==> src/rtl/misr_pkg.sv <==
// Shared types and default constants for the MISR/LFSR signature analyser.
package misr_pkg;

  typedef enum logic [1:0] {
    StIdle,
    StRun,
    StDone
  } misr_state_e;

  // CRC-16-style tap mask for x^16+x^12+x^3+x^1+1.
  localparam logic [15:0] DefaultPoly = 16'h100B;
  localparam logic [63:0] DefaultSeed = '1;

endpackage

==> src/rtl/misr_core.sv <==
// Signature register: loads the seed, or shifts with polynomial feedback and optional data fold-in.
module misr_core
  import misr_pkg::*;
#(
  parameter int unsigned      WIDTH = 16,
  parameter logic [WIDTH-1:0] POLY  = WIDTH'(DefaultPoly),
  parameter logic [WIDTH-1:0] SEED  = WIDTH'(DefaultSeed)
) (
  input  logic             clk,
  input  logic             reset,
  input  logic             load,
  input  logic             en,
  input  logic             data_gate,
  input  logic [WIDTH-1:0] data,
  output logic [WIDTH-1:0] sig
);

  logic [WIDTH-1:0] sig_q, sig_d;
  logic [WIDTH-1:0] feedback;
  logic [WIDTH-1:0] gated_data;

  always_comb begin
    feedback   = sig_q[WIDTH-1] ? POLY : '0;
    gated_data = data_gate ? data : '0;
    sig_d      = sig_q;
    if (load) begin
      sig_d = SEED;
    end else if (en) begin
      sig_d = {sig_q[WIDTH-2:0], 1'b0} ^ feedback ^ gated_data;
    end
  end

  always_ff @(posedge clk) begin
    if (reset) begin
      sig_q <= SEED;
    end else begin
      sig_q <= sig_d;
    end
  end

  assign sig = sig_q;

endmodule

==> src/rtl/misr_analyzer.sv <==
// Run controller for a MISR compactor / LFSR generator with bounded update count.
// Optional golden-signature comparator enabled by defining MISR_COMPARE_EN.
module misr_analyzer
  import misr_pkg::*;
#(
  parameter int unsigned      WIDTH = 16,
  parameter logic [WIDTH-1:0] POLY  = WIDTH'(DefaultPoly),
  parameter logic [WIDTH-1:0] SEED  = WIDTH'(DefaultSeed),
  parameter int unsigned      CNT_W = 16
) (
  input  logic             clk,
  input  logic             reset,
  input  logic             start,
  input  logic             mode,
  input  logic [CNT_W-1:0] len,
  input  logic             in_valid,
  input  logic [WIDTH-1:0] in,
`ifdef MISR_COMPARE_EN
  input  logic [WIDTH-1:0] golden,
  output logic             pass,
  output logic             fail,
`endif
  output logic [WIDTH-1:0] out,
  output logic             busy,
  output logic             done
);

  misr_state_e      state_q, state_d;
  logic [CNT_W-1:0] cnt_q, cnt_d;
  logic [CNT_W-1:0] len_q, len_d;
  logic             mode_q, mode_d;
  logic             load;
  logic             update;

  always_comb begin
    state_d = state_q;
    cnt_d   = cnt_q;
    len_d   = len_q;
    mode_d  = mode_q;
    load    = 1'b0;
    update  = 1'b0;
    unique case (state_q)
      StIdle, StDone: begin
        if (start) begin
          load    = 1'b1;
          len_d   = len;
          mode_d  = mode;
          cnt_d   = '0;
          state_d = (len == '0) ? StDone : StRun;
        end
      end
      StRun: begin
        update = mode_q | in_valid;
        if (update) begin
          cnt_d = cnt_q + CNT_W'(1);
          // len_q is non-zero in RUN, so the counter stops at len and never wraps.
          if (cnt_q == len_q - CNT_W'(1)) begin
            state_d = StDone;
          end
        end
      end
      default: state_d = StIdle;
    endcase
  end

  always_ff @(posedge clk) begin
    if (reset) begin
      state_q <= StIdle;
      cnt_q   <= '0;
      len_q   <= '0;
      mode_q  <= 1'b0;
    end else begin
      state_q <= state_d;
      cnt_q   <= cnt_d;
      len_q   <= len_d;
      mode_q  <= mode_d;
    end
  end

  misr_core #(
    .WIDTH(WIDTH),
    .POLY (POLY),
    .SEED (SEED)
  ) u_core (
    .clk      (clk),
    .reset    (reset),
    .load     (load),
    .en       (update),
    .data_gate(~mode_q),
    .data     (in),
    .sig      (out)
  );

  assign busy = (state_q == StRun);
  assign done = (state_q == StDone);

`ifdef MISR_COMPARE_EN
  logic match;
  assign match = (out == golden);
  assign pass  = done & match;
  assign fail  = done & ~match;
`endif

endmodule

==> config.mk <==
export PLATFORM = asap7
export DESIGN_NAME = misr_analyzer
export DESIGN_NICKNAME = d
export VERILOG_FILES = /design/src/rtl/misr_pkg.sv /design/src/rtl/misr_core.sv /design/src/rtl/misr_analyzer.sv
export SDC_FILE = /design/constraint.sdc
export NUM_CORES = 1
export LEC_CHECK = 0
export BUFFER_PORTS_ARGS = -buffer_cell BUFx2_ASAP7_75t_R
export CAP_MARGIN = 25
export CORE_ASPECT_RATIO = 1.25
export CORE_MARGIN = 1
export CORE_UTILIZATION = 60
export CORNER = TC
export CTS_CLUSTER_DIAMETER = 5
export DETAILED_ROUTE_END_ITERATION = 10
export GPL_TIMING_DRIVEN = 0
export PLACE_DENSITY_LB_ADDON = 0.15
export SLEW_MARGIN = 0
export SYNTH_ARGS = -nofsm -noshare
export SYNTH_HDL_FRONTEND = slang
export SYNTH_HIERARCHICAL = 1
export SYNTH_MINIMUM_KEEP_SIZE = 0
export SYNTH_SLANG_ARGS = --single-unit
==> constraint.sdc <==
# times in ps, capacitances in fF
create_clock -name clk -period 420 [get_ports clk]
set_input_delay 84 -clock clk [delete_from_list [all_inputs] [get_ports clk]]
set_output_delay 84 -clock clk [all_outputs]
set_load 2 [all_outputs]
**Word-level counts from Yosys, hierarchy flattened**

Index checks and enable logic that the tools add are counted.

- Add/sub/neg operators: 2
- Eq/ne operators: 6
- Multiplexer cells: 13
- Bitwise gates (word level): 3
- Reduce and logical (&&, ||, !) cells: 8

Operators by type and width:

| kind | count |
|---|---|
| 2-to-1 mux 16 bit | 3 |
| case mux 16 bit (2 select lines) | 1 |
| bitwise XOR 16 bit | 2 |
| adder 16 x 1 -> 16 bit (second input constant) | 1 |
| equality test 16 bit | 1 |
| logical NOT 16 bit | 1 |
| subtractor 16 x 1 -> 16 bit (second input constant) | 1 |
| 2-to-1 mux 13 bit | 1 |
| 2-to-1 mux 2 bit | 4 |
| AND reduction 3 bit | 2 |
| != test 2 x 1 -> 1 bit (second input constant) | 2 |
| case mux 2 bit (2 select lines) | 1 |
| OR reduction 2 bit | 2 |
| 2-to-1 mux 1 bit | 3 |
| equality test 2 x 1 -> 1 bit (second input constant) | 1 |
| equality test 2 bit (second input constant) | 1 |
| logical NOT 2 bit | 1 |
| != test 2 bit (second input constant) | 1 |
| AND reduction 2 bit | 1 |
| nonzero test 2 bit | 1 |
| OR 1 bit | 1 |

- Register bits after elaboration: 51
- Input bits: 37
- Output and inout port bits: 18

**Depth between registers and ports, before layout**

Gate-level depths: netlist of run 1.

- Word-level depth: 5
- Gate-level depth with buffers: 8

**Hierarchy**

Netlist of run 1, hierarchy kept.

Modules (own cells, without submodules):

| module | times used | cells an instance | area an instance (µm²) | sequential area each (µm²) |
|---|---|---|---|---|
| misr_analyzer | 1 | 239 | 31.668 | 10.206 |
| misr_core | 1 | 107 | 14.536 | 4.666 |

**Worst setup path before layout of run 1**

OpenSTA, ideal clock, no wires.

- Kind: reg2reg
- Start point: reg cnt_q[4]
- End point: reg cnt_q[15]
- Library setup time: 14.8 ps
- Data arrival time: 287.7 ps
- Path slack: 117.5 ps
- Cell stages (with the launch flop): 7
- Path buffers: 0
- Period minus slack after synthesis: 302.5 ps
- Cells stage by stage: DFFHQNx1 > OR5x2 > OR5x2 > NOR2x2 > AND3x1 > XNOR2x1 > AND2x4

- Word-level cells in the longest chain between the ends: 3

RTL lines:

| what | RTL line | text |
|---|---|---|
| from (decl) | misr_analyzer.sv:29 | `logic [CNT_W-1:0] cnt_q, cnt_d;` |
| from (signal assigned) | misr_analyzer.sv:74 | `cnt_q <= cnt_d;` |
| adder 16 x 1 -> 16 bit | misr_analyzer.sv:55 | `cnt_d = cnt_q + CNT_W'(1);` |
| 2-to-1 mux 16 bit | misr_analyzer.sv:54 | `if (update) begin` |
| case mux 16 bit (2 select lines) | misr_analyzer.sv:42 | `unique case (state_q)` |

Every way passes these cells. The select of a mux whose other input is x is not followed.
A chain may end at the register's enable or synchronous reset.

**Worst setup path in the final report of run 1**

- Start point: reg mode_q
- End point: reg u_core.sig_q[5] (netlist: u_core/sig[5])

- Word-level cells in the longest chain between the ends: 2
- Elaborated cells on any way between the ends: 4

RTL lines:

| what | RTL line | text |
|---|---|---|
| from (decl) | misr_analyzer.sv:31 | `logic mode_q, mode_d;` |
| from (signal assigned) | misr_analyzer.sv:76 | `mode_q <= mode_d;` |
| OR 1 bit | misr_analyzer.sv:53 | `update = mode_q \| in_valid;` |
| 2-to-1 mux 1 bit | misr_analyzer.sv:42 |  |
| via update | misr_analyzer.sv:33 | `logic update;` |
| to (signal assigned) | misr_core.sv:37 | `sig_q <= sig_d;` |
| to (decl) | misr_core.sv:18 | `logic [WIDTH-1:0] sig_q, sig_d;` |

The timed path passes the listed nets, and every way through them passes these cells.

==> results of run 1 <==
stage by stage:
step                cells  cell area, um^2  setup WS [ps]
detailed placement    472             52.2           74.6
finish                479             53.1           79.7
CTS                   479             53.1           81.4
global route          479             53.1           66.8
global placement      472             52.2           74.2
floorplan             346             46.2            117
cell usage in the layout (no fill, tap or decap), types with 6 or more instances in the layout:
master / Yosys / final
AND2x2: 26 / 26
AND3x1: 8 / 8
AND4x1: 9 / 9
AO21x1: 14 / 14
AO21x2: 11 / 11
AOI211x1: 10 / 10
BUFx2: 12 / 71
DFFHQNx1: 51 / 51
INVx1: 34 / 34
NAND2x1: 25 / 25
OA211x2: 20 / 20
OA21x2: 6 / 6
OAI21x1: 24 / 24
OR3x1: 14 / 14
OR4x1: 6 / 6
XNOR2x1: 15 / 15
XNOR2x2: 14 / 14
XOR2x2: 7 / 7
power breakdown:
group          internal, W  total [W]  switching (W)
Combinational    0.0000543   0.000102      0.0000478
Sequential        0.000154   0.000165      0.0000112
Clock            0.0000368  0.0000833      0.0000465
Total             0.000245   0.000351       0.000105
flip-flops by register name, summed over array words and instances (netlist names):
name        flops
len_q          16
cnt_q          16
mode_q          1
state_q         2
u_core/sig     16
path summary, 6_finish.rpt:
check	end	cells past startpoint	slack, ps
hold / removal	len_q[3]$_SDFFE_PP0P_	2	51
hold reg to reg	cnt_q[15]$_SDFFE_PP0P_	2	71
setup / recovery	u_core/sig[5]$_SDFFE_PP1P_	7	80
setup reg to reg	u_core/sig[5]$_SDFFE_PP1P_	7	80
layer usage:
metal	routed length [um]	vias to the layer above
M1	-	1281
M2	291	1676
M3	401	139
M4	58	20
M5	21	0
M6	0	0
M7	0	-
critical path: stages (launching register included):
cell and delay (ps):
DFFHQNx1 94, AO211x2 51, BUFx2 34, INVx1 38
BUFx2 41, BUFx5 34, OAI21x1 15, AO21x2 18
final cells by class:
cell class | count | share of cell area
plain buffers | 21 | 0.0412
clock buffers | 6 | 0.0151
clock inverters | 1 | 0.00137
inverters | 34 | 0.0280
multi-input cells | 240 | 0.521
flip-flops and latches | 51 | 0.280
well taps | 72 | 0.0395
repair buffers | 54 | 0.0741
cell families (layout without fill, tap and decap cells):
kind of cell	Yosys count	in the layout	share of synthesized area
and+or+nand+nor	111	111	0.232
AOI/OAI and AO/OA	93	93	0.237
buffers and inverters	55	116	0.0795
DFF	51	51	0.322
xor gates and xnor gates	36	36	0.130
==> results.cfg, run 1 <==
[floorplanning]
die-area_um2 = 116
ioPinCount = 55
fp.dieH_um = 11.8
rows = 36
start_util = 0.611
core_um2 = 75.6
die_x_um = 9.85

[routing]
wirelength_um = 772
routed_via_density = 6.51
wire_per_inst_um = 1.61
drtIter0Drc = 71
firstDrtPassIters = 4
drc = 0
num_vias = 3116
postRouteAntennaNets = 0

[clocking]
cts_tree = done
clk_latency_ps = 59
cts_sinks = 51
cts_hold_buf = 0
root_buffer = BUFx2
cts_resized = 0
cts_max_path_buffers = 2
cts_buffers = 5
clkTransAtPathRegs_ps = 48
htreeDepth = 2
cts_setup_buffers = 0

[hold_path]
hold_path.class = in -> reg
min-delay-start = len[3]

[final_layout]
diodes = 0
fin_util = 0.703
multi_input_area_um2 = 27.7
syn_to_final_growth_pct = 15.0
layout.area.seq_um2 = 14.9
drive_gt1_frac = 0.442
nets = 444
fillers = 438

[sta]
finalSetupViolCount = 0
tightest_slew_ps = 82.6
finalSetupTns_ps = 0
hold_viol_final = 0
hold_slack_ps = 51.1
post-route-period-util = 0.810
skew_ps = 6.55
drv_slew = 0
rsz0062_at_grt = false
relSlewSlack = 0.742
max_freq_ghz = 2.94
final.min_clock_period_ps = 340

[global_routing]
grt_usage = 0.0865
top_usage_layer = M3
grt_use_m3 = 0.197
overflow = 0
grt_pass1_vias = 3160
grt_util_m2 = 0.171
m4_usage = 0.0291
grt_first_pass_wirelength_mm = 1.33
grt_start_max_net_pins = 16

[yosys]
synth_area_per_cell_um2 = 0.134
yosysWarnings = 33
ys_ff_latch = 51
synth_seq_area_share = 0.322
netlist_instances = 346
synth.cell_area_um2 = 46.2
yosysUniqueCellTypes = 39
yosysMostFrequentCell = DFFHQNx1
async_flop_share = 0
yosys-top-cells-count = DFFHQNx1, INVx1, AND2x2, NAND2x1, OAI21x1
synth_area_leaders = DFFHQNx1, OAI21x1, XNOR2x1, OA211x2, AND2x2
yosysTopAreaCell = DFFHQNx1
synthFlopType = DFFHQNx1
synth_top_area_share = 0.322
synth_nets = 383

[power_and_ir_drop]
cellLeakagePower_nw = 46.0
p_total_w = 0.000351
vdd_ir_drop_max_uv = 2960
p_per_area_nw_per_um2 = 6600

[flow_run]
max_cap_viol_count = 0

[worst_setup_path]
end_kind = flip-flop
worstPathMaxFanout = 10
cp.required_ps = 468
crit_arrival_ps = 388
start_kind = flip-flop
reg2reg_from = mode_q$_SDFFE_PP0P_
startpoint = mode_q$_SDFFE_PP0P_
criticalPathCategory = reg -> reg

[run_status]
status = completed

[placed_design]
io_buffers = 54
hpwlAfterDp_um = 621
gp_congestion = 0.547
(Power assumes the default switching activity.)
==> run 2, diff against run 1 <==
--- a/config.mk
+++ b/config.mk
@@ -9,7 +9,7 @@
 export CAP_MARGIN = 25
 export CORE_ASPECT_RATIO = 1.25
 export CORE_MARGIN = 1
-export CORE_UTILIZATION = 60
+export CORE_UTILIZATION = 52
 export CORNER = TC
 export CTS_CLUSTER_DIAMETER = 5
 export DETAILED_ROUTE_END_ITERATION = 10
==> constraint.sdc (replaced) <==
# times in ps, capacitances in fF
create_clock -name clk -period 275 [get_ports clk]
set_input_delay 55 -clock clk [delete_from_list [all_inputs] [get_ports clk]]
set_output_delay 55 -clock clk [all_outputs]
set_load 2 [all_outputs]
==> results.cfg, run 2 (same netlist as run 1, synthesis figures left out) <==
[worst_setup_path]
worstPathMaxFanout = 5
start_kind = flip-flop
crit_arrival_ps = 342
cp.required_ps = 323
end_kind = flip-flop
criticalPathCategory = reg -> reg

[sta]
final.min_clock_period_ps = 294
rsz0062_at_grt = true
finalSetupTns_ps = -63.2
relSlewSlack = 0.815
tightest_slew_ps = 59.3
drv_slew = 0
layout_setup_ws_ps = -19.4
max_freq_ghz = 3.40
finalSetupViolCount = 5
skew_ps = 9.95
post-route-period-util = 1.07
hold_viol_final = 0

[floorplanning]
ioPinCount = 55
core_um2 = 85.9
rows = 38
die_x_um = 10.4
die-area_um2 = 131
fp.dieH_um = 12.5
start_util = 0.538

[routing]
postRouteAntennaNets = 0
m3_length_um = 427
top_layer_used = M5
wl_m4_um = 64
num_vias = 3171
wl_m2_um = 312
wirelength_um = 826
firstDrtPassIters = 3
wire_per_inst_um = 1.62
routed_via_density = 6.21
drc = 0
drtIter0Drc = 40

[global_routing]
grt_start_max_net_pins = 17
overflow = 0
grt_usage = 0.0807
grt_pass1_vias = 3099
grt_first_pass_wirelength_mm = 1.37

[placed_design]
io_buffers = 54
hpwlAfterDp_um = 628
gp_congestion = 0.542

[clocking]
cts_tree = done
clkTransAtPathRegs_ps = 47
cts_max_path_buffers = 2
cts_sinks = 51
cts_buffers = 5
cts_hold_buf = 0
clk_latency_ps = 63
htreeDepth = 2
root_buffer = BUFx2

[power_and_ir_drop]
cellLeakagePower_nw = 51.5
p_per_area_nw_per_um2 = 10000
vdd_ir_drop_max_uv = 4320

[final_layout]
fin_util = 0.657
syn_to_final_growth_pct = 22.1
diodes = 0
final_common_cell = BUFx2
nets = 471
drive_gt1_frac = 0.492
layout_common_cells = BUFx2, DFFHQNx1, INVx1

[run_status]
status = complete, but fails checks
violations = negative setup slack

[flow_run]
max_cap_viol_count = 0

[hold_path]
hold_path.class = in -> reg
## run 2: changes by cell type in the layout (fill, tap and decap cells not counted), sizes merged
| cell | change |
|---|---|
| BUF | +28 |
## run 2: area by class of cell
class,count,area (um^2)
Buffer,18,2.00
Clock buffer,7,0.919
Clock inverter,1,0.102
Fill cell,515,29.5
Inverter,34,1.55
Multi-Input combinational cell,240,28.0
Sequential cell,51,14.9
Tap cell,76,2.22
Timing Repair Buffer,84,6.74
## run 2: power breakdown
| part | leakage, nW | switching [W] | internal [W] |
|---|---|---|---|
| Clock | 1.32 | 0.0000753 | 0.0000636 |
| Combinational | 38.8 | 0.0000806 | 0.0000968 |
| Sequential | 11.3 | 0.0000144 | 0.000235 |
## run 2: final timing paths
kind / startpoint / endpoint / slack, ps / cells after the start
setup / recovery: cnt_q[4]$_SDFFE_PP0P_ / cnt_q[15]$_SDFFE_PP0P_ / -19 / 6
hold / removal: len[4] / len_q[4]$_SDFFE_PP0P_ / 20 / 2
setup reg to reg: cnt_q[4]$_SDFFE_PP0P_ / cnt_q[15]$_SDFFE_PP0P_ / -19 / 6
hold reg to reg: cnt_q[6]$_SDFFE_PP0P_ / cnt_q[6]$_SDFFE_PP0P_ / 71 / 2
## run 2: per-stage QoR
stage	total power, W	cells	hold WS (ps)	worst slack, ps	cell area (um^2)
6_report	0.000566	511	20.3	-19.4	56.4
5_1_grt	0.000583	511	15.1	-25.9	56.4
4_1_cts	0.000560	499	18.8	-31.5	55.3
3_5_place_dp	0.000421	476	73.0	-40.7	52.8
3_3_place_gp	0.000420	476	72.9	-39.1	52.8
2_1_floorplan	0.000393	346	69.5	-27.4	46.6
## run 2: what timing repair did
item,CTS,global route
cloned,0,0
pin swaps,10,12
endpoints found under the setup margin,25,18
resized for setup,6,3
setup buffers,16,14
## run 2: routing by layer
metal,track usage,vias to the layer above
M1,-,1335
M2,0.163,1684
M3,0.176,131
M4,0.0289,21
M5,0.0229,0
M6,0,0
M7,0,-
## run 2: critical path, cell delays in order (launching register included)
cell      delay, ps
DFFHQNx1         63
OR5x2            66
OR5x2            64
NOR2x2           13
AND3x1           30
XNOR2x1          24
AND2x4           21
